## src/rtl/fifo_pkg.sv

```systemverilog
// fifo_pkg: shared definitions for the synchronous FIFO and its drain stage.
//   FIFO_DATA_WIDTH   default width of one FIFO entry
//   FIFO_ENTRIES      default FIFO depth
//   fifo_pack_state_e read-packer FSM states (FILL collects entries, OUT holds a word)
package fifo_pkg;

   localparam int FIFO_DATA_WIDTH = 8;
   localparam int FIFO_ENTRIES    = 16;

   typedef enum logic {
      FILL,
      OUT
   } fifo_pack_state_e;

endpackage

```

## src/rtl/fifo_flush_timer.sv

```systemverilog
// fifo_flush_timer: idle-cycle counter for the read packer's auto-flush.
// Only instantiated when FIFO_RD_PACKER_FLUSH_EN is defined.
// Ports:
//   clk_i  clock, rising edge
//   rst_i  synchronous active-high reset
//   clr_i  restart the count (a capture happened)
//   en_i   count this cycle (idle FILL cycle with a partial word)
//   tc_o   terminal count: TIMEOUT-th consecutive enabled cycle
module fifo_flush_timer #(
   parameter int TIMEOUT = 16
) (
   input  logic clk_i,
   input  logic rst_i,
   input  logic clr_i,
   input  logic en_i,
   output logic tc_o
);

   localparam int CW = $clog2(TIMEOUT + 1);

   logic [CW-1:0] cnt_q, cnt_d;

   // Any non-enabled cycle breaks the run, so only consecutive idle cycles count.
   always_comb begin
      cnt_d = cnt_q;
      if (clr_i || !en_i) begin
         cnt_d = '0;
      end else begin
         cnt_d = cnt_q + CW'(1);
      end
   end

   assign tc_o = en_i && !clr_i && (cnt_q == CW'(TIMEOUT - 1));

   always_ff @(posedge clk_i) begin
      if (rst_i) begin
         cnt_q <= '0;
      end else begin
         cnt_q <= cnt_d;
      end
   end

endmodule

```

## src/rtl/fifo_rd_packer.sv

```systemverilog
// fifo_rd_packer: pops DATA_WIDTH entries from a 1-cycle-latency FIFO read
// port and packs PACK_RATIO of them (first pop in lane 0) into one word on a
// valid/ready master interface.
// Optional feature macro: FIFO_RD_PACKER_FLUSH_EN adds the flush port and an
// idle timer that push out partial words (m_keep marks filled lanes).
// Ports:
//   sys_clk       clock, rising edge
//   sys_rst       synchronous active-high reset
//   fifo_empty    FIFO empty flag
//   fifo_rd_en    FIFO pop request, data returns next cycle
//   fifo_rd_data  FIFO read data
//   m_data        packed word, entry k at [k*DATA_WIDTH +: DATA_WIDTH]
//   m_keep        per-lane valid mask
//   m_valid       packed word valid (registered)
//   m_ready       consumer accepts word
//   flush         force out a partial word (FIFO_RD_PACKER_FLUSH_EN only)
//   busy          lanes filled, read in flight or word pending
module fifo_rd_packer
   import fifo_pkg::*;
#(
   parameter int DATA_WIDTH = FIFO_DATA_WIDTH,
   parameter int PACK_RATIO = 4
`ifdef FIFO_RD_PACKER_FLUSH_EN
   ,
   parameter int FLUSH_TIMEOUT = 16
`endif
) (
   input  logic                             sys_clk,
   input  logic                             sys_rst,
   input  logic                             fifo_empty,
   output logic                             fifo_rd_en,
   input  logic [DATA_WIDTH-1:0]            fifo_rd_data,
   output logic [DATA_WIDTH*PACK_RATIO-1:0] m_data,
   output logic [PACK_RATIO-1:0]            m_keep,
   output logic                             m_valid,
   input  logic                             m_ready,
`ifdef FIFO_RD_PACKER_FLUSH_EN
   input  logic                             flush,
`endif
   output logic                             busy
);

   localparam int LW = $clog2(PACK_RATIO + 1);

   fifo_pack_state_e                 state_q, state_d;
   logic [LW-1:0]                    lanes_q, lanes_d;
   logic                             inflight_q;
   logic [DATA_WIDTH*PACK_RATIO-1:0] data_q, data_d;
   logic [PACK_RATIO-1:0]            keep_q, keep_d;
   logic                             flush_req;

`ifdef FIFO_RD_PACKER_FLUSH_EN
   logic timer_tc;

   fifo_flush_timer #(
      .TIMEOUT (FLUSH_TIMEOUT)
   ) u_flush_timer (
      .clk_i (sys_clk),
      .rst_i (sys_rst),
      .clr_i (inflight_q),
      .en_i  ((state_q == FILL) && (lanes_q != '0) && !inflight_q),
      .tc_o  (timer_tc)
   );

   assign flush_req = (state_q == FILL) && (lanes_q != '0) && (flush || timer_tc);
`else
   assign flush_req = 1'b0;
`endif

   always_comb begin
      state_d    = state_q;
      lanes_d    = lanes_q;
      data_d     = data_q;
      keep_d     = keep_q;
      fifo_rd_en = 1'b0;
      case (state_q)
         FILL: begin
            // A pending flush stops new pops so no entry is left in flight
            // when the word leaves; an entry already in flight is still
            // captured and closes the word on the same edge.
            fifo_rd_en = !fifo_empty && !sys_rst && !flush_req &&
                         ((int'(lanes_q) + int'(inflight_q)) < PACK_RATIO);
            if (inflight_q) begin
               for (int unsigned k = 0; k < PACK_RATIO; k++) begin
                  if (LW'(k) == lanes_q) begin
                     data_d[k*DATA_WIDTH +: DATA_WIDTH] = fifo_rd_data;
                     keep_d[k]                          = 1'b1;
                  end
               end
               lanes_d = lanes_q + LW'(1);
               if ((lanes_d == LW'(PACK_RATIO)) || flush_req) begin
                  state_d = OUT;
               end
            end else if (flush_req) begin
               state_d = OUT;
            end
         end
         OUT: begin
            if (m_ready) begin
               state_d = FILL;
               lanes_d = '0;
               data_d  = '0;
               keep_d  = '0;
            end
         end
         default: state_d = FILL;
      endcase
   end

   always_ff @(posedge sys_clk) begin
      if (sys_rst) begin
         state_q    <= FILL;
         lanes_q    <= '0;
         inflight_q <= 1'b0;
         data_q     <= '0;
         keep_q     <= '0;
      end else begin
         state_q    <= state_d;
         lanes_q    <= lanes_d;
         inflight_q <= fifo_rd_en;
         data_q     <= data_d;
         keep_q     <= keep_d;
      end
   end

   assign m_valid = (state_q == OUT);
   assign m_data  = data_q;
   assign m_keep  = keep_q;
   assign busy    = (lanes_q != '0) || inflight_q || (state_q == OUT);

endmodule

```

## config.mk

```make
export PLATFORM = asap7
export DESIGN_NAME = fifo_rd_packer
export DESIGN_NICKNAME = d
export VERILOG_FILES = /design/src/rtl/fifo_pkg.sv /design/src/rtl/fifo_flush_timer.sv /design/src/rtl/fifo_rd_packer.sv
export SDC_FILE = /design/constraint.sdc
export NUM_CORES = 1
export LEC_CHECK = 0
export ABC_AREA = 1
export BUFFER_PORTS_ARGS = -buffer_cell BUFx2_ASAP7_75t_R
export CAP_MARGIN = 20
export CORE_MARGIN = 1.5
export CORE_UTILIZATION = 50
export CORNER = TC
export CTS_BUF_LIST = BUFx16f_ASAP7_75t_R
export DETAILED_ROUTE_END_ITERATION = 10
export GPL_TIMING_DRIVEN = 0
export MAX_ROUTING_LAYER = M5
export PLACE_DENSITY = 0.75
export SYNTH_ARGS = -nofsm -noshare
export SYNTH_HDL_FRONTEND = slang
export SYNTH_SLANG_ARGS = --single-unit
```

## constraint.sdc

```tcl
# times in ps, capacitances in fF
create_clock -name sys_clk -period 255 [get_ports sys_clk]
set_input_delay 0 -clock sys_clk [delete_from_list [all_inputs] [get_ports sys_clk]]
set_output_delay 0 -clock sys_clk [all_outputs]
set_load 5 [all_outputs]
```

After elaboration in Yosys (flattened, before gate mapping)
Index checks and enable logic that the tools add are counted.
Storage, ports and cells
  register bits after elaboration: 41
  bits in latches: 0
  bits in writable memories: 0
  memory bits (read-only): 0
  input bits: 12
  output and inout port bits: 39
  word-level logic and storage cells: 60
  memories kept: 0
Operators by class
  add/sub/neg operators: 2
  $mul: 0
  div/mod/pow operators: 0
  magnitude comparators: 1
  eq/ne operators: 10
  shifts and indexed selects: 0
  multiplexer cells: 22
  bitwise logic cells: 1
  reduce and logical (&&, ||, !) cells: 13
Operator list (count)
  2-to-1 mux 32 bit: 2
  case mux 32 bit (2 select lines): 1
  2-to-1 mux 8 bit: 4
  != test 2 bit (second input constant): 6
  AND reduction 3 bit: 4
  2-to-1 mux 1 bit: 8
  2-to-1 mux 4 bit: 2
  case mux 4 bit (2 select lines): 1
  == test 2 x 3 -> 1 bit (first input constant): 2
  2-to-1 mux 3 bit: 2
  case mux 3 bit (2 select lines): 1
  adder 3 x 1 -> 4 bit: 1
  < comparator 4 x 3 -> 1 bit (second input constant): 1
  adder 3 x 1 -> 3 bit (second input constant): 1
  == test 1 x 3 -> 1 bit (first input constant): 1
  == test 3 bit (second input constant): 1
  zero test 3 bit: 1
  nonzero test 3 bit: 1
  logical AND 1 bit: 2
  zero test 1 bit: 2
  logical OR 1 bit: 2
  case mux 1 bit (2 select lines): 1
  AND reduction 2 bit: 1
  inverter 1 bit: 1

Longest topological paths before layout
Gate-level depths: netlist of run 1.
  word-level depth: 5
  depth in mapped cells: 8
  gate-level depth less buffers: 6

Least setup slack after synthesis of run 1
OpenSTA, ideal clock, no wires.
  kind: reg-to-reg
  start: register lanes_q[0]
  end: register data_q[22], in the netlist m_data[22]
  setup time: 20.7 ps
  arrival time: 211.9 ps
  required time: 234.3 ps
  path slack: 22.4 ps
  stages on the path, launching flop included: 8
  path buffers: 2
  clock period less this slack: 232.6 ps
  cell sequence: DFFHQNx1 -> BUFx6f -> NAND2x1 -> OAI21x1 -> NAND2x1 -> BUFx6f -> AND2x2 -> NOR2x2
Between the ends
  cells in the longest elaborated chain, start to end: 3
RTL lines
  start: declaration: line fifo_rd_packer.sv:46  | logic [LW-1:0] lanes_q, lanes_d;
  start signal: assignment: line fifo_rd_packer.sv:119  | lanes_q <= lanes_d;
  == test 2 x 3 -> 1 bit: line fifo_rd_packer.sv:85  | if (LW'(k) == lanes_q) begin
  != test 2 bit (no line)
  AND reduction 3 bit (no line)
  end signal: assignment: line fifo_rd_packer.sv:121  | data_q <= data_d;
  end: declaration: line fifo_rd_packer.sv:48  | logic [DATA_WIDTH*PACK_RATIO-1:0] data_q, data_d;
Every way passes these cells.
A chain may end at the register's enable or synchronous reset.

Worst setup path after layout of run 1
Ends and elaborated chain as after synthesis.

==> flow_summary.toml, run 1 <==
[die]
coreArea_um2 = 58.4
die_area_um2 = 116
fp.dieH_um = 10.8
fp.dieW_um = 10.8
initial_core_util_pct = 51.8
rows = 28
ios = 51

[synth]
syn-instance-count = 240
ys_ff_latch = 41
synth_comb_area_leader = "simple AND/OR/NAND/NOR gates"
synth_xor_area_share_pct = 0
synth_largest_area_cell = "DFFHQNx1"
yosys_warnings = 1
yosys.area.top_type_share_pct = 39.5
synth_area_um2 = 30.3
synth_cell_types = 19
ys_top_cells_by_area = "DFFHQNx1 39%, OAI21x1 11%, AOI21x1 8.5%, AND2x2 8.4%, NAND2x1 8.1%"
synthSimpleGateAreaFrac_pct = 29.4
ys_seq_area_share_pct = 39.5
synth-compound-area-share_pct = 20.5
syn_nets = 252
synth.avg_cell_area_um2 = 0.126
synth-adder-area-share_pct = 0

[sta]
finalHoldWorstSlack_ps = 8.93
rsz0062_at_grt = "false"
finClkSkew_ps = 2.27
post-route-period-util_pct = 93.4
worst_pin_slew_ps = 102
relSlewSlack_pct = 68.0
min_period_ps = 238
setup_viol = 0
maxSlewViolCount = 0
finalSetupTns_ps = 0
postLayoutSetupSlackWorst_ps = 16.9
clock.fmax_mhz = 4200
final-hold-violation-count = 0

[route]
wl_m4_um = 31
drt_iter0_markers = 58
wirelength_um = 570
wire_per_inst_um = 1.59
wl_m3_um = 267
firstDrtPassIters = 2
vias = 2041
drc_errors = 0
via_per_inst = 5.69
wl_m2_um = 238
postRouteAntennaNets = 0

[worst_setup_path]
critical_path_required_ps = 283
reg2reg_slack_ps = 17
worstSetupPathType = "register to register"
cp-start-kind = "register"
crit_path_end_kind = "register"
critPathArrivalTime_ps = 266
critPathMaxFanout = 10

[clock_tree]
clock_path_buffers = 2
post_cts_resized = 0
cts_buffers = 5
clk_pin_slew_ps = 11
insertion_delay_ps = 40
cts_tree = "built"
h-tree-depth = 2
clockRootBuffer = "BUFx16f"
clkSinkCount = 41

[global_route]
grt.overflow.total = 0
track_usage_pct = 8.13
grt_pass1_vias = 1945
grt_max_degree = 13
grt_pass1_wl_um = 902

[flow_run]
max_cap_violations = 0

[pwr]
peakVddDrop_mv = 5.24
power.leakage_nw = 36.4
p_per_area_mw_per_mm2 = 13100

[finish]
nets = 314
antenna_cells = 0
drive_above_1_share_pct = 36.6
final_cell_area_um2 = 37.7
syn2layout_area_growth_pct = 24.6

[place]
hpwl_um = 432
portBuffers = 50
placed_area_um2 = 35.5
place.gp.congestion = 0.546
place_ws_ps = 11.9

[run_status]
outcome = "complete, no violations"

[min_path]
hold_class = "input pin to register"
routing by layer:
metal	share of wire (%)	vias to the layer above	track usage (%)
M1	-	855	-
M3	47	83	12.2
M5	5.6	0	2.46
M6	0	0	-
M7	0	-	-
M2	42	1070	13.7
M4	5.4	33	2.20
synthesized netlist by cell type:
| library cell | instances |
|---|---|
| INVx1 | 42 |
| DFFHQNx1 | 41 |
| AND2x2 | 29 |
| NAND2x1 | 28 |
| OAI21x1 | 28 |
| AOI21x1 | 22 |
| NOR2x1 | 16 |
| NAND3x1 | 7 |
| BUFx6f | 6 |
| NAND2x2 | 4 |
| AO21x1 | 3 |
| BUFx2 | 3 |
| NOR2x2 | 3 |
| OR3x1 | 3 |
| BUFx3 | 1 |
| BUFx4 | 1 |
| INVx5 | 1 |
| OA21x2 | 1 |
| OR4x1 | 1 |
logic make-up after synthesis:
family,count (synthesis)
simple gates,91
compound gates,54
buf+inv,54
flops,41
area by class of cell:
| class | instances | area [um2] |
|---|---|---|
| clock buffers | 5 | 1.60 |
| repair buffers | 55 | 4.04 |
| fillers | 331 | 20.7 |
| inverters | 43 | 1.94 |
| clock inverters | 3 | 0.175 |
| well taps | 56 | 1.63 |
| flip-flops and latches | 41 | 12.0 |
| multi-input cells | 145 | 15.1 |
| plain buffers | 11 | 1.28 |
flip-flops by register name, indices dropped and copies added, names as in the netlist:
| name | count |
|---|---|
| m_keep | 4 |
| m_valid | 1 |
| m_data | 32 |
| inflight_q | 1 |
| lanes_q | 3 |
report_power, final:
group	internal [mW]	switching [mW]
combinational	0.0282	0.0449
clock	0.139	0.0781
sequential	0.202	0.00313
stage by stage:
stage / std cells / util, % / total power, mW
3_3_place_gp: 346 / 60.9 / 0.281
6_report: 359 / 64.6 / 0.494
3_5_place_dp: 346 / 60.9 / 0.282
2_1_floorplan: 240 / - / 0.267
5_1_grt: 359 / 64.6 / 0.503
4_1_cts: 357 / 64.3 / 0.496
placed cells by master, fill, tap and decap left out:
| master | count |
|---|---|
| INVx1 | 43 |
| NAND3x1 | 7 |
| BUFx16f | 5 |
| BUFx2 | 56 |
| OA21x2 | 1 |
| INVx2 | 1 |
| BUFx6f | 6 |
| OR3x1 | 3 |
| DFFHQNx1 | 41 |
| BUFx4 | 1 |
| BUFx3 | 3 |
| OR4x1 | 1 |
| NAND2x2 | 4 |
| INVx5 | 1 |
| OAI21x1 | 28 |
| NOR2x1 | 16 |
| INVx3 | 1 |
| AO21x1 | 3 |
| NAND2x1 | 28 |
| AOI21x1 | 22 |
| AND2x2 | 29 |
| NOR2x2 | 3 |
timing repair:
action / CTS / global route
hold buffers: 3 / 0
hold endpoints to repair: 2 / 0
setup endpoints to repair: 0 / 1
setup buffers: 0 / 2
final timing paths:
kind | start | endpoint | depth (start not counted)
min reg2reg | m_data[29] | m_data[29] | 3
min | sys_rst | inflight_q | 4
max reg2reg | lanes_q[0] | m_data[22] | 7
max | lanes_q[0] | m_data[22] | 7
critical path, stage by stage (launching register included):
cell,delay [ps]
DFFHQNx1,52
BUFx6f,25
NAND2x1,11
OAI21x1,46
NAND2x1,25
BUFx6f,30
AND2x2,25
NOR2x2,10
Note: power is estimated with default switching activity, not from simulation.
==> inputs of run 2 (changes only) <==
--- a/config.mk
+++ b/config.mk
@@ -9,13 +9,13 @@
 export BUFFER_PORTS_ARGS = -buffer_cell BUFx2_ASAP7_75t_R
 export CAP_MARGIN = 20
 export CORE_MARGIN = 1.5
-export CORE_UTILIZATION = 50
+export CORE_UTILIZATION = 45
 export CORNER = TC
 export CTS_BUF_LIST = BUFx16f_ASAP7_75t_R
 export DETAILED_ROUTE_END_ITERATION = 10
 export GPL_TIMING_DRIVEN = 0
 export MAX_ROUTING_LAYER = M5
-export PLACE_DENSITY = 0.75
+export PLACE_DENSITY = 0.69
 export SYNTH_ARGS = -nofsm -noshare
 export SYNTH_HDL_FRONTEND = slang
 export SYNTH_SLANG_ARGS = --single-unit
==> run 2 against run 1 <==
Via count is 2.6% lower. Count of clock-buffer cells in the layout did not move. Power fell by 0.27%. Maximum frequency down 3.2%. Setup slack lost 8.0 ps. Sequential share of layout area increased by 0.098 points. Clock power is essentially flat. Critical path depth shrank 1. Final cell count is the same. Largest power group unchanged.
==> flow_summary.toml, run 2 (synthesized netlist as in run 1, its figures left out) <==
[sta]
final-hold-violation-count = 0
finalHoldWorstSlack_ps = 9.35
rsz0062_at_grt = "false"
min_period_ps = 246
clock.fmax_mhz = 4060
setup_viol = 0
post-route-period-util_pct = 96.5
worst_pin_slew_ps = 112
maxSlewViolCount = 0
finalSetupTns_ps = 0
finClkSkew_ps = 2.15
relSlewSlack_pct = 65.0

[route]
firstDrtPassIters = 4
wirelength_um = 580
wire_per_inst_um = 1.62
drc_errors = 0
drt_iter0_markers = 27
vias = 1988
via_per_inst = 5.54
postRouteAntennaNets = 0

[worst_setup_path]
worstSetupPathType = "register to register"
critPathArrivalTime_ps = 279
critical_path_required_ps = 288
cp-start-kind = "register"
critPathMaxFanout = 9
crit_path_end_kind = "register"

[min_path]
hold_class = "input pin to register"

[global_route]
grt_pass1_wl_um = 931
track_usage_pct = 7.76
grt.overflow.total = 0
grt_pass1_vias = 2034
grt_max_degree = 13

[finish]
layout_common_cells = "56 x BUFx2, 42 x INVx1, 41 x DFFHQNx1"
drive_above_1_share_pct = 36.5
largest_register_ffs = 32
antenna_cells = 0
nFillCells = 396
syn2layout_area_growth_pct = 24.2
final_cell_area_um2 = 37.6
nets = 312
final_common_cell = "BUFx2"

[pwr]
p_seq_share_pct = 41.5
swShare_pct = 25.4
total_power_mw = 0.493
power_switching_mw = 0.125
power.leakage_nw = 36.0
clkPwrFrac_pct = 43.6
peakVddDrop_mv = 4.91
p_per_area_mw_per_mm2 = 13100
p_int_mw = 0.368
comb_power_share_pct = 14.8

[clock_tree]
clk_pin_slew_ps = 11
postCtsSetupRepairBufs = 0
clockRootBuffer = "BUFx16f"
cts_tree = "built"
clock_path_buffers = 2
insertion_delay_ps = 40
clkSinkCount = 41
cts_buffers = 5
h-tree-depth = 2

[die]
coreArea_um2 = 63.8
fp.dieH_um = 11.2
rows = 29
initial_core_util_pct = 47.4
fp.dieW_um = 11.2
ios = 51
die_area_um2 = 125

[place]
portBuffers = 50
placed_area_um2 = 35.6
hpwl_um = 445
place.gp.congestion = 0.552

[run_status]
outcome = "complete, no violations"

[flow_run]
max_cap_violations = 0
-- run 2: critical path, stage by stage (launching register included) --
cell and delay [ps]:
DFFHQNx1 53, BUFx6f 25, NOR2x2 17, AOI21x1 55
NOR2x2 49, NAND2x1 25, AOI21x1 12
-- run 2: through the flow --
step / cells / setup slack, ps / util (%)
6_report: 359 / 8.95 / 58.9
5_1_grt: 359 / 0.978 / 58.9
4_1_cts: 359 / 8.52 / 58.9
3_3_place_gp: 348 / 11.8 / 55.8
3_5_place_dp: 348 / 9.42 / 55.8
2_1_floorplan: 240 / 22.4 / -
-- run 2: routing by layer --
layer,vias to the layer above,GRT usage (%),routed length (um)
M7,-,-,0
M1,851,-,-
M3,82,11.4,267
M5,0,2.90,36
M6,0,-,0
M4,28,1.94,31
M2,1027,12.9,246
-- run 2: final cells by class --
class                           instances  area, um2  area share, %
Tap cell                               58       1.69           4.50
Clock buffer                            5       1.60           4.27
Sequential cell                        41       12.0           31.8
Buffer                                 11       1.28           3.41
Timing Repair Buffer                   53       3.86           10.3
Clock inverter                          3      0.175          0.465
Multi-Input combinational cell        145       15.1           40.1
Inverter                               43       1.94           5.16
-- run 2: power groups by stage --
| stage | clock network (mW) | logic (mW) | registers (mW) |
|---|---|---|---|
| 2_1_floorplan | 0 | 0.0580 | 0.209 |
| 3_3_place_gp | 0 | 0.0727 | 0.209 |
| 3_5_place_dp | 0 | 0.0728 | 0.209 |
| 4_1_cts | 0.217 | 0.0739 | 0.205 |
| 5_1_grt | 0.225 | 0.0764 | 0.205 |
| 6_report | 0.215 | 0.0731 | 0.205 |
-- run 2: path summary, 6_finish.rpt --
kind                   start          to  slack (ps)  depth (start not counted)
setup / recovery  lanes_q[0]  m_data[24]           9                          6
hold / removal       sys_rst  inflight_q           9                          4
setup reg to reg  lanes_q[0]  m_data[24]           9                          6
hold reg to reg   m_data[25]  m_data[25]          63                          3
-- run 2: what timing repair did --
| item | CTS | global route |
|---|---|---|
| endpoints found under the hold margin | 2 | 0 |
| hold buffers | 3 | 0 |
| resized for setup | 0 | 0 |
==> inputs of run 3 (changes only) <==
--- a/config.mk
+++ b/config.mk
@@ -14,8 +14,8 @@
 export CTS_BUF_LIST = BUFx16f_ASAP7_75t_R
 export DETAILED_ROUTE_END_ITERATION = 10
 export GPL_TIMING_DRIVEN = 0
-export MAX_ROUTING_LAYER = M5
 export PLACE_DENSITY = 0.69
+export SKIP_CTS_REPAIR_TIMING = 1
 export SYNTH_ARGS = -nofsm -noshare
 export SYNTH_HDL_FRONTEND = slang
 export SYNTH_SLANG_ARGS = --single-unit
==> run 3 against run 2 <==
The flow now finishes with violations (negative hold slack). Setup slack got worse by 0.32 ps. Count of clock-buffer cells in the layout did not move. Critical endpoint unchanged. Via count down 0.40%. Highest routed layer unchanged. Largest cell class unchanged. Sequential power about the same. Wire length fell by 0.17%. Power about the same. Global-route usage down 1.8 points. Sequential share of layout area rose by 0.062 points. Register-to-register slack barely moved.
==> flow_summary.toml, run 3 (synthesized netlist as in run 1, its figures left out) <==
[worst_setup_path]
cp-start-kind = "register"
worstSetupPathType = "register to register"
critPathMaxFanout = 9
crit_path_end_kind = "register"
critical_path_required_ps = 288
critPathArrivalTime_ps = 279

[clock_tree]
clock_path_buffers = 2
clkSinkCount = 41
cts_buffers = 5
cts_tree = "built"
insertion_delay_ps = 40
clockRootBuffer = "BUFx16f"
clk_pin_slew_ps = 10
h-tree-depth = 2

[sta]
min_period_ps = 246
finClkSkew_ps = 1.78
clock.fmax_mhz = 4060
rsz0062_at_grt = "false"
finalSetupTns_ps = 0
finalHoldWorstSlack_ps = -0.334
relSlewSlack_pct = 65.3
final-hold-violation-count = 1
maxSlewViolCount = 0
worst_pin_slew_ps = 111
post-route-period-util_pct = 96.6
postLayoutSetupSlackWorst_ps = 8.64
setup_viol = 0

[route]
wl_m2_um = 235
via_per_inst = 5.53
wire_per_inst_um = 1.62
wl_m3_um = 266
drt_iter0_markers = 29
vias = 1980
wirelength_um = 579
drc_errors = 0
firstDrtPassIters = 4
wl_m4_um = 48
postRouteAntennaNets = 0

[pwr]
power.leakage_nw = 35.9
total_power_mw = 0.493
peakVddDrop_mv = 4.92
p_per_area_mw_per_mm2 = 13100

[global_route]
grt_max_degree = 13
track_usage_pct = 5.97
grt.overflow.total = 0
grt_pass1_wl_um = 937
grt_pass1_vias = 1997

[die]
initial_core_util_pct = 47.4
die_area_um2 = 125
rows = 29
coreArea_um2 = 63.8
fp.dieW_um = 11.2
fp.dieH_um = 11.2
ios = 51

[place]
portBuffers = 50
place.gp.congestion = 0.524
dp_cells = 348
place_ws_ps = 9.54
hpwl_um = 445
placed_area_um2 = 35.6

[finish]
largest_register_ffs = 32
antenna_cells = 0
final_common_cell = "BUFx2"
instances_no_fill = 358
final_cell_area_um2 = 37.5
layout_common_cells = "55 x BUFx2, 42 x INVx1, 41 x DFFHQNx1"
syn2layout_area_growth_pct = 24.0
nets = 311
final_core_util_pct = 58.8
drive_above_1_share_pct = 36.3

[run_status]
violations = "negative hold slack"
outcome = "finished, violations left"

[min_path]
hold_class = "input pin to register"

[flow_run]
max_cap_violations = 0
-- run 3: report_power, final --
group	leakage, nW	total (mW)	internal (mW)	switching, mW
logic	24.1	0.0728	0.0279	0.0449
registers	9.05	0.205	0.202	0.00314
clock network	2.71	0.215	0.138	0.0771
total	35.9	0.493	0.368	0.125
-- run 3: critical path, cell delays in order (launching register included) --
cell and delay, ps:
DFFHQNx1 53, BUFx6f 25, NOR2x2 17, AOI21x1 55, NOR2x2 49, NAND2x1 25, AOI21x1 12
-- run 3: final timing paths --
| path | cells after the start | slack (ps) | endpoint | start |
|---|---|---|---|---|
| worst max-delay path | 6 | 9 | m_data[24] | lanes_q[0] |
| worst min-delay path | 4 | -0.3 | m_valid | m_ready |
| worst max register to register | 6 | 9 | m_data[24] | lanes_q[0] |
| worst min register to register | 3 | 64 | m_data[25] | m_data[25] |
-- run 3: metal layers --
metal | vias to the layer above | track usage, % | share of wire [%]
M3 | 79 | 11.8 | 46
M7 | - | 0 | 0
M5 | 0 | 2.30 | 4.8
M4 | 29 | 2.74 | 8.3
M1 | 849 | - | -
M6 | 0 | 0 | 0
M2 | 1023 | 12.3 | 41
-- run 3: area by class of cell --
class / count / area [um2]
inverters: 43 / 1.94
repair buffers: 52 / 3.79
well taps: 58 / 1.69
clock inverters: 3 / 0.175
multi-input cells: 145 / 15.1
clock buffers: 5 / 1.60
flip-flops and latches: 41 / 12.0
fillers: 396 / 26.3
plain buffers: 11 / 1.28
